[config.mk]
export PLATFORM = ihp-sg13g2
export DESIGN_NAME = clb_add
export DESIGN_NICKNAME = d
export VERILOG_FILES = /design/src/rtl/clb_pkg.sv /design/src/rtl/clb_fa.sv /design/src/rtl/clb_add.sv
export SDC_FILE = /design/constraint.sdc
export NUM_CORES = 1
export LEC_CHECK = 0
export ABC_AREA = 1
export BUFFER_PORTS_ARGS = -buffer_cell sg13g2_buf_2
export CORE_MARGIN = 22
export CORE_UTILIZATION = 50
export CTS_CLUSTER_SIZE = 8
export DETAILED_ROUTE_END_ITERATION = 7
export PLACE_DENSITY = 0.91
export SLEW_MARGIN = 20
export SYNTH_ARGS = -nofsm -noshare
export SYNTH_HDL_FRONTEND = slang
export SYNTH_SLANG_ARGS = --single-unit
[constraint.sdc]
create_clock -name clk -period 3.7 [get_ports clk]
set_clock_uncertainty 0.15 [all_clocks]
set_input_delay 0.37 -clock clk [delete_from_list [all_inputs] [get_ports clk]]
set_output_delay 0.37 -clock clk [all_outputs]
set_load 0.05 [all_outputs]
[src/rtl/clb_pkg.sv]
// Shared constants and helpers for the CLB-style adder.
package clb_pkg;

  localparam int CLB_WIDTH = 32;

  // Operand field offsets inside the packed din word (B low, A high).
  localparam int B_LSB = 0;
  localparam int A_LSB = CLB_WIDTH;

  function automatic int sum_width(input int width);
    return width + 1;
  endfunction

  function automatic int a_lsb(input int width);
    return width;
  endfunction

endpackage

[src/rtl/clb_fa.sv]
// One-bit full adder expressed as a pair of 3-input LUT truth tables.
module clb_fa (
  input  logic a,
  input  logic b,
  input  logic cin,
  output logic sum,
  output logic cout
);

  // LUT init words indexed by {a, b, cin}.
  localparam logic [7:0] SUM_LUT  = 8'b1001_0110;
  localparam logic [7:0] COUT_LUT = 8'b1110_1000;

  logic [2:0] sel;

  assign sel  = {a, b, cin};
  assign sum  = SUM_LUT[sel];
  assign cout = COUT_LUT[sel];

endmodule

[src/rtl/clb_add.sv]
// Pipelined unsigned adder: ripple chain of LUT full adders feeding a
// single-entry valid/ready output register.
module clb_add
  import clb_pkg::*;
#(
  parameter int WIDTH = CLB_WIDTH
) (
  input  logic                        clk,
  input  logic                        rst,
  input  logic                        en,
  output logic                        rdy,
  input  logic                        send_data,
  input  logic [2*WIDTH-1:0]          din,
  input  logic                        divld,
  output logic [sum_width(WIDTH)-1:0] dout,
  output logic                        dovld
);

  logic [WIDTH-1:0] op_a;
  logic [WIDTH-1:0] op_b;
  logic [WIDTH-1:0] sum_bits;
  logic [WIDTH:0]   carry;
  logic             accept;
  logic             consume;

  assign op_a     = din[a_lsb(WIDTH) +: WIDTH];
  assign op_b     = din[B_LSB +: WIDTH];
  assign carry[0] = 1'b0;

  for (genvar i = 0; i < WIDTH; i++) begin : g_chain
    clb_fa u_fa (
      .a    (op_a[i]),
      .b    (op_b[i]),
      .cin  (carry[i]),
      .sum  (sum_bits[i]),
      .cout (carry[i+1])
    );
  end

  assign rdy     = rst & en & (~dovld | send_data);
  assign accept  = divld & rdy;
  assign consume = dovld & send_data & en;

  // A same-cycle accept overrides the consume so results can stream every cycle.
  always_ff @(posedge clk or negedge rst) begin
    if (!rst) begin
      dout  <= '0;
      dovld <= 1'b0;
    end else if (accept) begin
      dout  <= {carry[WIDTH], sum_bits};
      dovld <= 1'b1;
    end else if (consume) begin
      dovld <= 1'b0;
    end
  end

endmodule

; Word level (Yosys, flattened, before mapping)
; Memory sizes are Yosys's and may differ from the RTL's. A register that Yosys moved wholly into a read port is not among the register bits.
; Cells that the tools add are included.
[word_totals]
in_bits = 69
wordCells = 204
mem_bits_ro = 496
memories = 62
register_bits = 34
output_inout_bits = 35
[op_classes]
n_reduce_logical = 33
mux = 68
bitwise = 7
magnitude_cmp = 32
[memory_table]
columns = name, words, word_bits, rd, rd_ports_with_merged_regs, wr, line
row1 = (name not given), 8, 1, 1, 1, 0, clb_fa.sv:17  ; assign sum = SUM_LUT[sel];
row2 = (name not given), 8, 1, 1, 1, 0, clb_fa.sv:18  ; assign cout = COUT_LUT[sel];
row3 = (name not given), 8, 1, 1, 0, 0, clb_fa.sv:18
row4 = (name not given), 8, 1, 1, 0, 0, clb_fa.sv:18
row5 = (name not given), 8, 1, 1, 0, 0, clb_fa.sv:18
row6 = (name not given), 8, 1, 1, 1, 0, clb_fa.sv:17
row7 = +56 memories, -, -, -, -, -, -
[op_table]
columns = operator, n
row1 = $lt A3 B4 Y1 const B, 32
row2 = $mux W1, 66
row3 = $logic_not A1 Y1, 32
row4 = $and A1 B1 Y1, 5
row5 = $bmux W1 S2, 2
row6 = $reduce_bool A2 Y1, 1
row7 = $not A1 Y1, 1
row8 = $or A1 B1 Y1, 1

; Longest topological paths before layout
; Gate-level depths: netlist of run 1.
[logic_depth]
word_depth = 64
depth_mapped = 36
mapped_depth_nobuf = 36

; By module
; From an unflattened synthesis of run 1, not the netlist that was laid out.
[hier_totals]
hier_cells = 379
hier_area_um2 = 4768.2
[modules_own_cells]
columns = module, cells_per_inst, area_each_um2, n_inst, seq_area_each_um2
row1 = clb_add, 155, 2736.1, 1, 1665.6
row2 = clb_fa, 7, 63.5, 32, 0.0

; Worst setup path after synthesis of run 1
; OpenSTA, ideal clock, no wires.
[synth_timing]
path_type = in2reg
start = in din[1]
end = reg dout[31]
setup_ns = 0.120
path_slack_ns = 0.581
cell_stages = 35
t_arrival_ns = 2.849
path_cell_list = or2_1 > nand3_1 > nand3_1 > nand3_1 > nand3_1 > nand3_1 > nand3_1 > nand3_1 > nand3_1 > nand3_1 > nand3_1 > nand3_1 > nand3_1 > nand3_1 > nand3_1 > nand3_1 > nand3_1 > nand3_1 > nand3_1 > nand3_1 > nand3_1 > nand3_1 > nand3_1 > nand3_1 > nand3_1 > nand3_1 > nand3_1 > nand2_2 > nand3_1 > nand3_1 > nand3_1 > nand2_1 > nand2_1 > nand3_1 > nand2_1
[synth_between]
elab_chain_cells = 60
[synth_rtl]
columns = element, line
row1 = "start, declared", clb_add.sv:13  ; input logic [2*WIDTH-1:0] din,
row2 = $mem_v2 Z8 W1, -
row3 = $mux W1 (not written as such), clb_fa.sv:18
row4 = $mem_v2 Z8 W1, -
row5 = $mux W1 (not written as such), clb_fa.sv:18
row6 = $mem_v2 Z8 W1, -
row7 = $mux W1 (not written as such), clb_fa.sv:18
row8 = $mem_v2 Z8 W1, -
row9 = $mux W1 (not written as such), clb_fa.sv:18
row10 = [44 not listed], -
row11 = $mem_v2 Z8 W1, -
row12 = $mux W1 (not written as such), clb_fa.sv:18
row13 = $mem_v2 Z8 W1, -
row14 = $mux W1 (not written as such), clb_fa.sv:18
row15 = $mem_v2 Z8 W1, -
row16 = $mux W1 (not written as such), clb_fa.sv:18
row17 = $mem_v2 Z8 W1, -
row18 = $mux W1 (not written as such), clb_fa.sv:18
row19 = "end, declared", clb_add.sv:15  ; output logic [sum_width(WIDTH)-1:0] dout,
; No other way between the ends. The select of a mux whose other input is x is not followed.
; A chain may end at the register's enable or synchronous reset.

; Worst setup path in the final report of run 1
[layout_timing]
start = in din[0]
end = reg dout[20]
[layout_between]
elab_chain_cells = 40
[layout_rtl]
columns = element, line
row1 = $bmux W1 S2, clb_fa.sv:18
row2 = $mux W1 (not written as such), clb_fa.sv:18
row3 = $mem_v2 Z8 W1, -
row4 = $mux W1 (not written as such), clb_fa.sv:18
row5 = $mem_v2 Z8 W1, -
row6 = $mux W1 (not written as such), clb_fa.sv:18
row7 = $mem_v2 Z8 W1, -
row8 = $mux W1 (not written as such), clb_fa.sv:18
row9 = [24 not listed], -
row10 = $mem_v2 Z8 W1, -
row11 = $mux W1 (not written as such), clb_fa.sv:18
row12 = $mem_v2 Z8 W1, -
row13 = $mux W1 (not written as such), clb_fa.sv:18
row14 = $mem_v2 Z8 W1, -
row15 = $mux W1 (not written as such), clb_fa.sv:18
row16 = $mem_v2 Z8 W1, -
row17 = $mux W1 (not written as such), clb_fa.sv:18
; No other way between the ends. The select of a mux whose other input is x is not followed.

==> flow_summary.json, run 1 <==
{
  "worstSetupEndpointType": "flop",
  "fin_ws_ps": -35.09,
  "die_y_um": 134.7,
  "clk_path_buf_depth": 2,
  "power.leakage_nw": 171.5,
  "crit_type": "primary input to flop",
  "multi_input_area_sq_um": 2313,
  "worst_slew_pin_slew_ps": 238.6,
  "grt_pass1_wl_um": 14380,
  "coreArea_sq_um": 7845,
  "cts_tree": "done",
  "ctsHoldBuffers": 0,
  "routedWlPerCell_um": 21.18,
  "syn2layout_area_growth_pct": 37.27,
  "io_buffers": 103,
  "drt_pre_antenna_iters": 4,
  "synthesis.instances": 320,
  "cpMaxStageDelayCell": "nand3_1",
  "layout-drive-gt1-share": 0.2449,
  "critPathLaunch": "din[0]",
  "numCtsBuffers": 9,
  "synth.avg_cell_area_sq_um": 12.85,
  "irDropWorstVdd_uv": 4086,
  "clock-sinks": 34,
  "register_area_sq_um": 1666,
  "dieArea_sq_um": 18140,
  "dp_hpwl_um": 8093,
  "grt_usage": 0.07173,
  "detail-route-antenna-nets": 0,
  "wl_um": 10300,
  "yosysWarnings": 1,
  "worstSetupStartpointType": "primary input",
  "power_density_nw_per_um2": 220.4,
  "r2r_cells": 9,
  "start_util": 0.5243,
  "rsz0062_at_grt": "yes",
  "taps": 0,
  "finalSetupViolations": 1,
  "clock_latency_ps": 220,
  "period_needed_ps": 3735,
  "grt_max_degree": 9,
  "layout_common_cells": "buf_2 (99), nand2_1 (94), buf_1 (54)",
  "yosysSeqAreaShare": 0.4049,
  "outcome": "finished, violations left",
  "htree_levels": 3,
  "fin_crit_sh": 1.009,
  "synth_nets": 389,
  "stdcell_count": 486,
  "gp_routability_congestion": 0.5503,
  "max_stage_delay_ps": 110,
  "final_common_cell": "buf_2",
  "r2r-start": "dovld",
  "yosys.cell_types.count": 16,
  "critPathMostFrequentCell": "buf_1",
  "clkTransAtPathRegs_ps": 40,
  "fin_nets": 551,
  "min_path_cells": 2,
  "r2r_end": "dout[9]",
  "max_freq_mhz": 267.7,
  "max_cap_violations": 0,
  "viasPerCell": 5.274,
  "drv_fanout": 0,
  "num-fill-cells": 409,
  "chipWidth_um": 134.7,
  "power_mw": 1.244,
  "fin_util": 0.7197,
  "final-hold-violation-count": 0,
  "violations": "negative setup slack",
  "cts_root_buffer": "buf_4",
  "cp_data_required_time_ps": 3640,
  "syn_area_sq_um": 4113,
  "grt-ovfl-total": 0,
  "holdPathEnd": "dout[0]",
  "vias": 2563,
  "drv_slew": 0,
  "antenna_cells": 0,
  "synth-seq-cells": 34,
  "path_max_fanout": 2,
  "grt_pass1_vias": 2322,
  "antenna_found_initial": 0,
  "drt_iter0_drc": 152,
  "drc": 0,
  "arrival_ps": 3680,
  "rows": 23,
  "hold_start": "dout[0]",
  "min_path_type": "flop to flop",
  "max_slew_margin": 0.9048,
  "dp_cells": 432,
  "r2r_slack_ps": 2090,
  "io_pins": 104
}
-- per-layer routing --
layer,routed length (um),vias up,global-route usage
Metal5,0,-,0
Metal3,3810,80,0.09752
Metal2,6026,1110,0.2032
Metal1,-,1373,-
Metal4,459,0,0
-- sequential cells by signal, indices dropped and copies added, names as in the netlist --
name   count
dout      33
dovld      1
-- worst max-delay path, delay by kind of cell --
kind | cells | cell delay [ps]
xor gates and xnor gates | 1 | 100
and+or+nand+nor | 21 | 1750
buffers and inverters | 20 | 1390
AOI/OAI and AO/OA | 1 | 70
-- worst max path at each step --
stage                          end  slack (ps)  cells past startpoint
after floorplan           dout[31]         580                     35
after global placement    dout[31]         230                     36
after detailed placement  dout[32]          -4                     36
after CTS                 dout[32]         200                     36
after global routing      dout[20]        -350                     43
final                     dout[20]         -40                     43
-- where the power goes --
group / internal (mW) / total, mW / switching [mW]
Clock: 0.0940 / 0.185 / 0.0906
Combinational: 0.148 / 0.429 / 0.281
Sequential: 0.601 / 0.631 / 0.0293
-- synth_stat cells --
library cell   n  area [sq um]
or2_1         16         145.2
buf_4          1         14.52
nand2_2        3         32.66
inv_1         18         97.98
nor2b_1        1         9.072
xor2_1        13         188.7
nand2b_1       1         9.072
xnor2_1       15         217.7
dfrbpq_1      34          1666
a21o_1         5         63.50
nor2_1        42         304.8
buf_1          5         36.29
o21ai_1        1         9.072
a21oi_1       32         290.3
nand3_1       35         317.5
nand2_1       98         711.2
-- cell type report --
type                            count  share of cell area
Timing Repair Buffer              157              0.2490
Multi-Input combinational cell    262              0.4097
Clock inverter                      6            0.005784
Inverter                           18             0.01735
Clock buffer                        9             0.02314
Sequential cell                    34              0.2950
-- metrics by stage --
step | instance area, sq um | setup TNS [ps] | setup WS (ps) | hold WS (ps)
2_1_floorplan | 4113 | 0 | 581.1 | 270.2
3_3_place_gp | 5106 | 0 | 232.8 | 126.8
3_5_place_dp | 5106 | -4.027 | -4.027 | 130.0
4_1_cts | 5269 | 0 | 203.5 | 141.9
5_1_grt | 5646 | -1545 | -349.8 | 159.7
6_report | 5646 | -35.09 | -35.09 | 138.1
-- kinds of logic after synthesis --
family,synth area share
buf+inv,0.03617
simple gates,0.3719
flops,0.4049
xor+xnor,0.09881
compound gates,0.08822
-- repair_timing --
action | CTS | global route
setup buffers | 0 | 39
gates resized for setup | 0 | 9
endpoints found under the setup margin | 0 | 6
Power figures use the tool's default switching activity.
==> inputs of run 2 (changes only) <==
--- a/config.mk
+++ b/config.mk
@@ -6,12 +6,12 @@
 export NUM_CORES = 1
 export LEC_CHECK = 0
 export ABC_AREA = 1
-export BUFFER_PORTS_ARGS = -buffer_cell sg13g2_buf_2
 export CORE_MARGIN = 22
-export CORE_UTILIZATION = 50
+export CORE_UTILIZATION = 63
 export CTS_CLUSTER_SIZE = 8
 export DETAILED_ROUTE_END_ITERATION = 7
-export PLACE_DENSITY = 0.91
+export DONT_BUFFER_PORTS = 1
+export PLACE_DENSITY = 0.9
 export SLEW_MARGIN = 20
 export SYNTH_ARGS = -nofsm -noshare
 export SYNTH_HDL_FRONTEND = slang
==> flow_summary.json, run 2 (synthesis results as in run 1) <==
{
  "numCtsBuffers": 9,
  "final_area_sq_um": 4850,
  "dp_hpwl_um": 6854,
  "finalSetupViolations": 1,
  "antenna_found_initial": 0,
  "viasPerCell": 5.789,
  "rows": 21,
  "final-hold-violation-count": 0,
  "io_buffers": 0,
  "layout-drive-gt1-share": 0.04369,
  "violations": "negative setup slack",
  "dp_cells": 324,
  "max_freq_mhz": 265.8,
  "top_regs": "dout (33), dovld (1)",
  "drv_slew": 0,
  "final_common_cell": "nand2_1",
  "p_switching_mw": 0.3763,
  "stdcell_count": 412,
  "max_flop_register": "dout",
  "dieArea_sq_um": 15580,
  "max_stage_delay_ps": 110,
  "outcome": "finished, violations left",
  "detail-route-antenna-nets": 0,
  "fin_nets": 477,
  "grt_max_degree": 36,
  "grt_pass1_vias": 1891,
  "fin_crit_sh": 1.017,
  "rsz0062_at_grt": "yes",
  "placed_area_sq_um": 4135,
  "drc": 0,
  "power.leakage_nw": 128.6,
  "grt_pass1_wl_um": 12100,
  "p_int_mw": 0.7869,
  "fin_ws_ps": -62.13,
  "grt_usage": 0.07058,
  "clkTransAtPathRegs_ps": 40,
  "dp_slack_ps": 60.78,
  "clock_latency_ps": 220,
  "hold_ws_ps": 99.11,
  "largest_reg_flops": 33,
  "gp_routability_congestion": 0.5662,
  "drt_iter0_drc": 157,
  "cts_tree": "done",
  "worst_slew_pin_slew_ps": 507.3,
  "coreArea_sq_um": 6401,
  "layout_common_cells": "nand2_1 (92), buf_1 (83), nor2_1 (42)",
  "path_max_fanout": 2,
  "combPwrFrac": 0.160,
  "die_y_um": 124.8,
  "worstSetupEndpointType": "flop",
  "routedWlPerCell_um": 23.67,
  "pwr-share-seq": 0.685,
  "arrival_ps": 3700,
  "syn2layout_area_growth_pct": 17.91,
  "taps": 0,
  "drv_fanout": 0,
  "chipWidth_um": 124.8,
  "vias": 2385,
  "clkPwrFrac": 0.155,
  "grt-ovfl-total": 0,
  "antenna_cells": 0,
  "clk_path_buf_depth": 2,
  "critPathMostFrequentCell": "buf_1",
  "max_cap_violations": 0,
  "cp_data_required_time_ps": 3630,
  "cpMaxStageDelayCell": "nand3_1",
  "start_util": 0.6426,
  "worstSetupStartpointType": "primary input",
  "max_slew_margin": 0.7977,
  "clock-sinks": 34,
  "drt_pre_antenna_iters": 4,
  "htree_levels": 3,
  "swShare": 0.3235,
  "period_needed_ps": 3762,
  "io_pins": 104,
  "cts_root_buffer": "buf_4",
  "num-fill-cells": 275,
  "irDropWorstVdd_uv": 2289,
  "min_path_type": "primary input to async pin",
  "crit_type": "primary input to flop",
  "power_density_nw_per_um2": 239.9,
  "wl_um": 9753
}
-- run 2: cell count changes in the layout (fill, tap and decap cells not counted) --
| cell | change |
|---|---|
| buf_1 | +29 |
| buf_16 | -1 |
| buf_2 | -99 |
| buf_8 | -3 |
| nand2_1 | -2 |
| nand2_2 | +2 |
-- run 2: layout make-up --
class,count,area (sq um),share of cell area
multi-input cells,262,2321,0.4785
flip-flops and latches,34,1666,0.3434
repair buffers,83,602.4,0.1242
clock buffers,9,130.6,0.02694
inverters,18,97.98,0.02020
clock inverters,6,32.66,0.006734
-- run 2: metal layers --
| layer | part of all wire | up-vias | routed length (um) | track usage |
|---|---|---|---|---|
| Metal5 | 0 | - | 0 | 0 |
| Metal2 | 0.53 | 1049 | 5203 | 0.1843 |
| Metal4 | 0.074 | 0 | 718 | 0 |
| Metal1 | - | 1231 | - | - |
| Metal3 | 0.39 | 105 | 3831 | 0.1077 |
-- run 2: final timing paths --
path / slack [ps] / endpoint / depth (start not counted) / startpoint
max reg2reg: 1500 / dout[9] / 9 / dovld
max: -60 / dout[20] / 42 / din[32]
min in group clk: 160 / dout[0] / 2 / din[32]
max in group asynchronous: 3270 / dout[10] / 0 / rst
min reg2reg: 310 / dout[12] / 2 / dout[12]
min: 100 / dout[31] / 0 / rst
-- run 2: through the flow --
step	setup TNS [ps]	total power [mW]	util
3_3_place_gp	0	0.9366	0.6460
2_1_floorplan	0	0.8985	-
5_1_grt	-1053	1.213	0.7577
6_report	-62.13	1.163	0.7577
4_1_cts	0	1.127	0.6715
3_5_place_dp	0	0.9456	0.6460
-- run 2: repair_timing --
item | CTS | global route
endpoints found under the hold margin | 0 | 0
endpoints found under the setup margin | 0 | 4
hold buffers | 0 | 0
gates resized for setup | 0 | 6
setup buffers | 0 | 74
-- run 2: critical path, delay by kind of cell --
| family | cells | cell delay, ps |
|---|---|---|
| AO/OA/AOI/OAI | 1 | 90 |
| XOR/XNOR | 1 | 110 |
| buffers and inverters | 19 | 1340 |
| AND/OR/NAND/NOR | 21 | 1770 |
-- run 2: power groups by stage --
stage	logic [mW]	registers [mW]	clock network [mW]
2_1_floorplan	0.120	0.779	0
3_3_place_gp	0.132	0.804	0
3_5_place_dp	0.140	0.805	0
4_1_cts	0.140	0.802	0.185
5_1_grt	0.207	0.806	0.200
6_report	0.186	0.797	0.180
==> inputs of run 3 (changes only) <==
--- a/config.mk
+++ b/config.mk
@@ -12,6 +12,7 @@
 export DETAILED_ROUTE_END_ITERATION = 7
 export DONT_BUFFER_PORTS = 1
 export PLACE_DENSITY = 0.9
+export SKIP_LAST_GASP = 1
 export SLEW_MARGIN = 20
 export SYNTH_ARGS = -nofsm -noshare
 export SYNTH_HDL_FRONTEND = slang
==> flow_summary.json, run 3 (synthesis results as in run 1) <==
{
  "outcome": "finished, violations left",
  "violations": "negative setup slack",
  "fin_util": 0.7571,
  "final-hold-violation-count": 0,
  "clk_path_buf_depth": 2,
  "min_path_type": "primary input to async pin",
  "io_pins": 104,
  "path_max_fanout": 2,
  "max_flop_register": "dout",
  "grt_pass1_vias": 1891,
  "gp_routability_congestion": 0.5662,
  "dieArea_sq_um": 15580,
  "taps": 0,
  "die_y_um": 124.8,
  "worstSetupEndpointType": "flop",
  "antenna_cells": 0,
  "worst_slew_pin_slew_ps": 490.6,
  "r2r_end": "dout[9]",
  "clock-sinks": 34,
  "rsz0062_at_grt": "yes",
  "clkPwrFrac": 0.155,
  "power.leakage_nw": 128.5,
  "rows": 21,
  "drt_pre_antenna_iters": 4,
  "drv_fanout": 0,
  "dp_slack_ps": 60.78,
  "pwr-share-seq": 0.685,
  "power_density_nw_per_um2": 240.2,
  "detail-route-antenna-nets": 0,
  "cpMaxStageDelayCell": "nand3_1",
  "grt_usage": 0.07058,
  "r2r-start": "dovld",
  "fin_ws_ps": -60.68,
  "layout-drive-gt1-share": 0.04126,
  "cp_data_required_time_ps": 3630,
  "max_freq_mhz": 265.9,
  "top_regs": "dout (33), dovld (1)",
  "crit_type": "primary input to flop",
  "combPwrFrac": 0.160,
  "power_mw": 1.164,
  "largest_reg_flops": 33,
  "max_slew_margin": 0.8044,
  "irDropWorstVdd_uv": 2289,
  "wl_um": 9779,
  "critPathMostFrequentCell": "buf_1",
  "antenna_found_initial": 0,
  "drt_iter0_drc": 145,
  "grt-ovfl-total": 0,
  "start_util": 0.6426,
  "io_buffers": 0,
  "numCtsBuffers": 9,
  "max_cap_violations": 0,
  "chipWidth_um": 124.8,
  "grt_max_degree": 36,
  "fin_crit_sh": 1.016,
  "htree_levels": 3,
  "p_int_mw": 0.7867,
  "final_common_cell": "nand2_1",
  "ctsHoldBuffers": 0,
  "layout_common_cells": "nand2_1 (93), buf_1 (83), nor2_1 (42)",
  "drv_slew": 0,
  "period_needed_ps": 3761,
  "swShare": 0.3240,
  "syn2layout_area_growth_pct": 17.82,
  "arrival_ps": 3690,
  "cts_root_buffer": "buf_4",
  "final_area_sq_um": 4846,
  "max_stage_delay_ps": 110,
  "cts_tree": "done",
  "placed_area_sq_um": 4135,
  "grt_pass1_wl_um": 12100,
  "clock_latency_ps": 220,
  "r2r_cells": 9,
  "drc": 0,
  "worstSetupStartpointType": "primary input",
  "dp_hpwl_um": 6854,
  "coreArea_sq_um": 6401,
  "vias": 2385,
  "clkTransAtPathRegs_ps": 40,
  "fin_nets": 477,
  "r2r_slack_ps": 1510,
  "viasPerCell": 5.789,
  "finalSetupViolations": 1,
  "p_switching_mw": 0.3771,
  "routedWlPerCell_um": 23.74
}
[run 3: final cells by class]
type	instances	area, sq um
fillers	276	1555
clock buffers	9	130.6
inverters	18	97.98
clock inverters	6	32.66
flip-flops and latches	34	1666
repair buffers	83	602.4
multi-input cells	262	2317
[run 3: critical path, delay by kind of cell]
family	cells	cell delay [ps]
XOR/XNOR	1	110
buffers and inverters	19	1330
AND/OR/NAND/NOR	21	1780
AO/OA/AOI/OAI	1	90
[run 3: power by group through the flow]
stage | Combinational (mW) | Sequential [mW] | Clock [mW]
after floorplan | 0.120 | 0.779 | 0
after global placement | 0.132 | 0.804 | 0
after detailed placement | 0.140 | 0.805 | 0
after CTS | 0.140 | 0.802 | 0.185
after global routing | 0.207 | 0.806 | 0.200
final | 0.186 | 0.797 | 0.181
[run 3: worst max path at each step]
stage / cells past startpoint / from / to
5_1_grt: 42 / din[32] / dout[20]
3_5_place_dp: 35 / din[1] / dout[32]
4_1_cts: 35 / din[1] / dout[32]
3_3_place_gp: 35 / din[1] / dout[31]
6_report: 42 / din[32] / dout[20]
2_1_floorplan: 35 / din[1] / dout[31]
[run 3: routing by layer]
metal | track usage | wire length (um) | up-vias
Metal1 | - | - | 1230
Metal2 | 0.1843 | 5302 | 1067
Metal3 | 0.1077 | 3864 | 88
Metal4 | 0 | 612 | 0
Metal5 | 0 | 0 | -
[run 3: repair_timing]
item,4_1_cts,5_1_grt
gates resized for setup,0,5
hold endpoints to repair,0,0
setup endpoints to repair,0,4
setup buffers,0,74
[run 3: stage by stage]
stage / TNS (ps) / hold WS, ps / cells
2_1_floorplan: 0 / 270.2 / 320
3_3_place_gp: 0 / 288.1 / 324
3_5_place_dp: 0 / 297.1 / 324
4_1_cts: 0 / 103.9 / 339
5_1_grt: -1084 / 97.45 / 412
6_report: -60.68 / 98.68 / 412
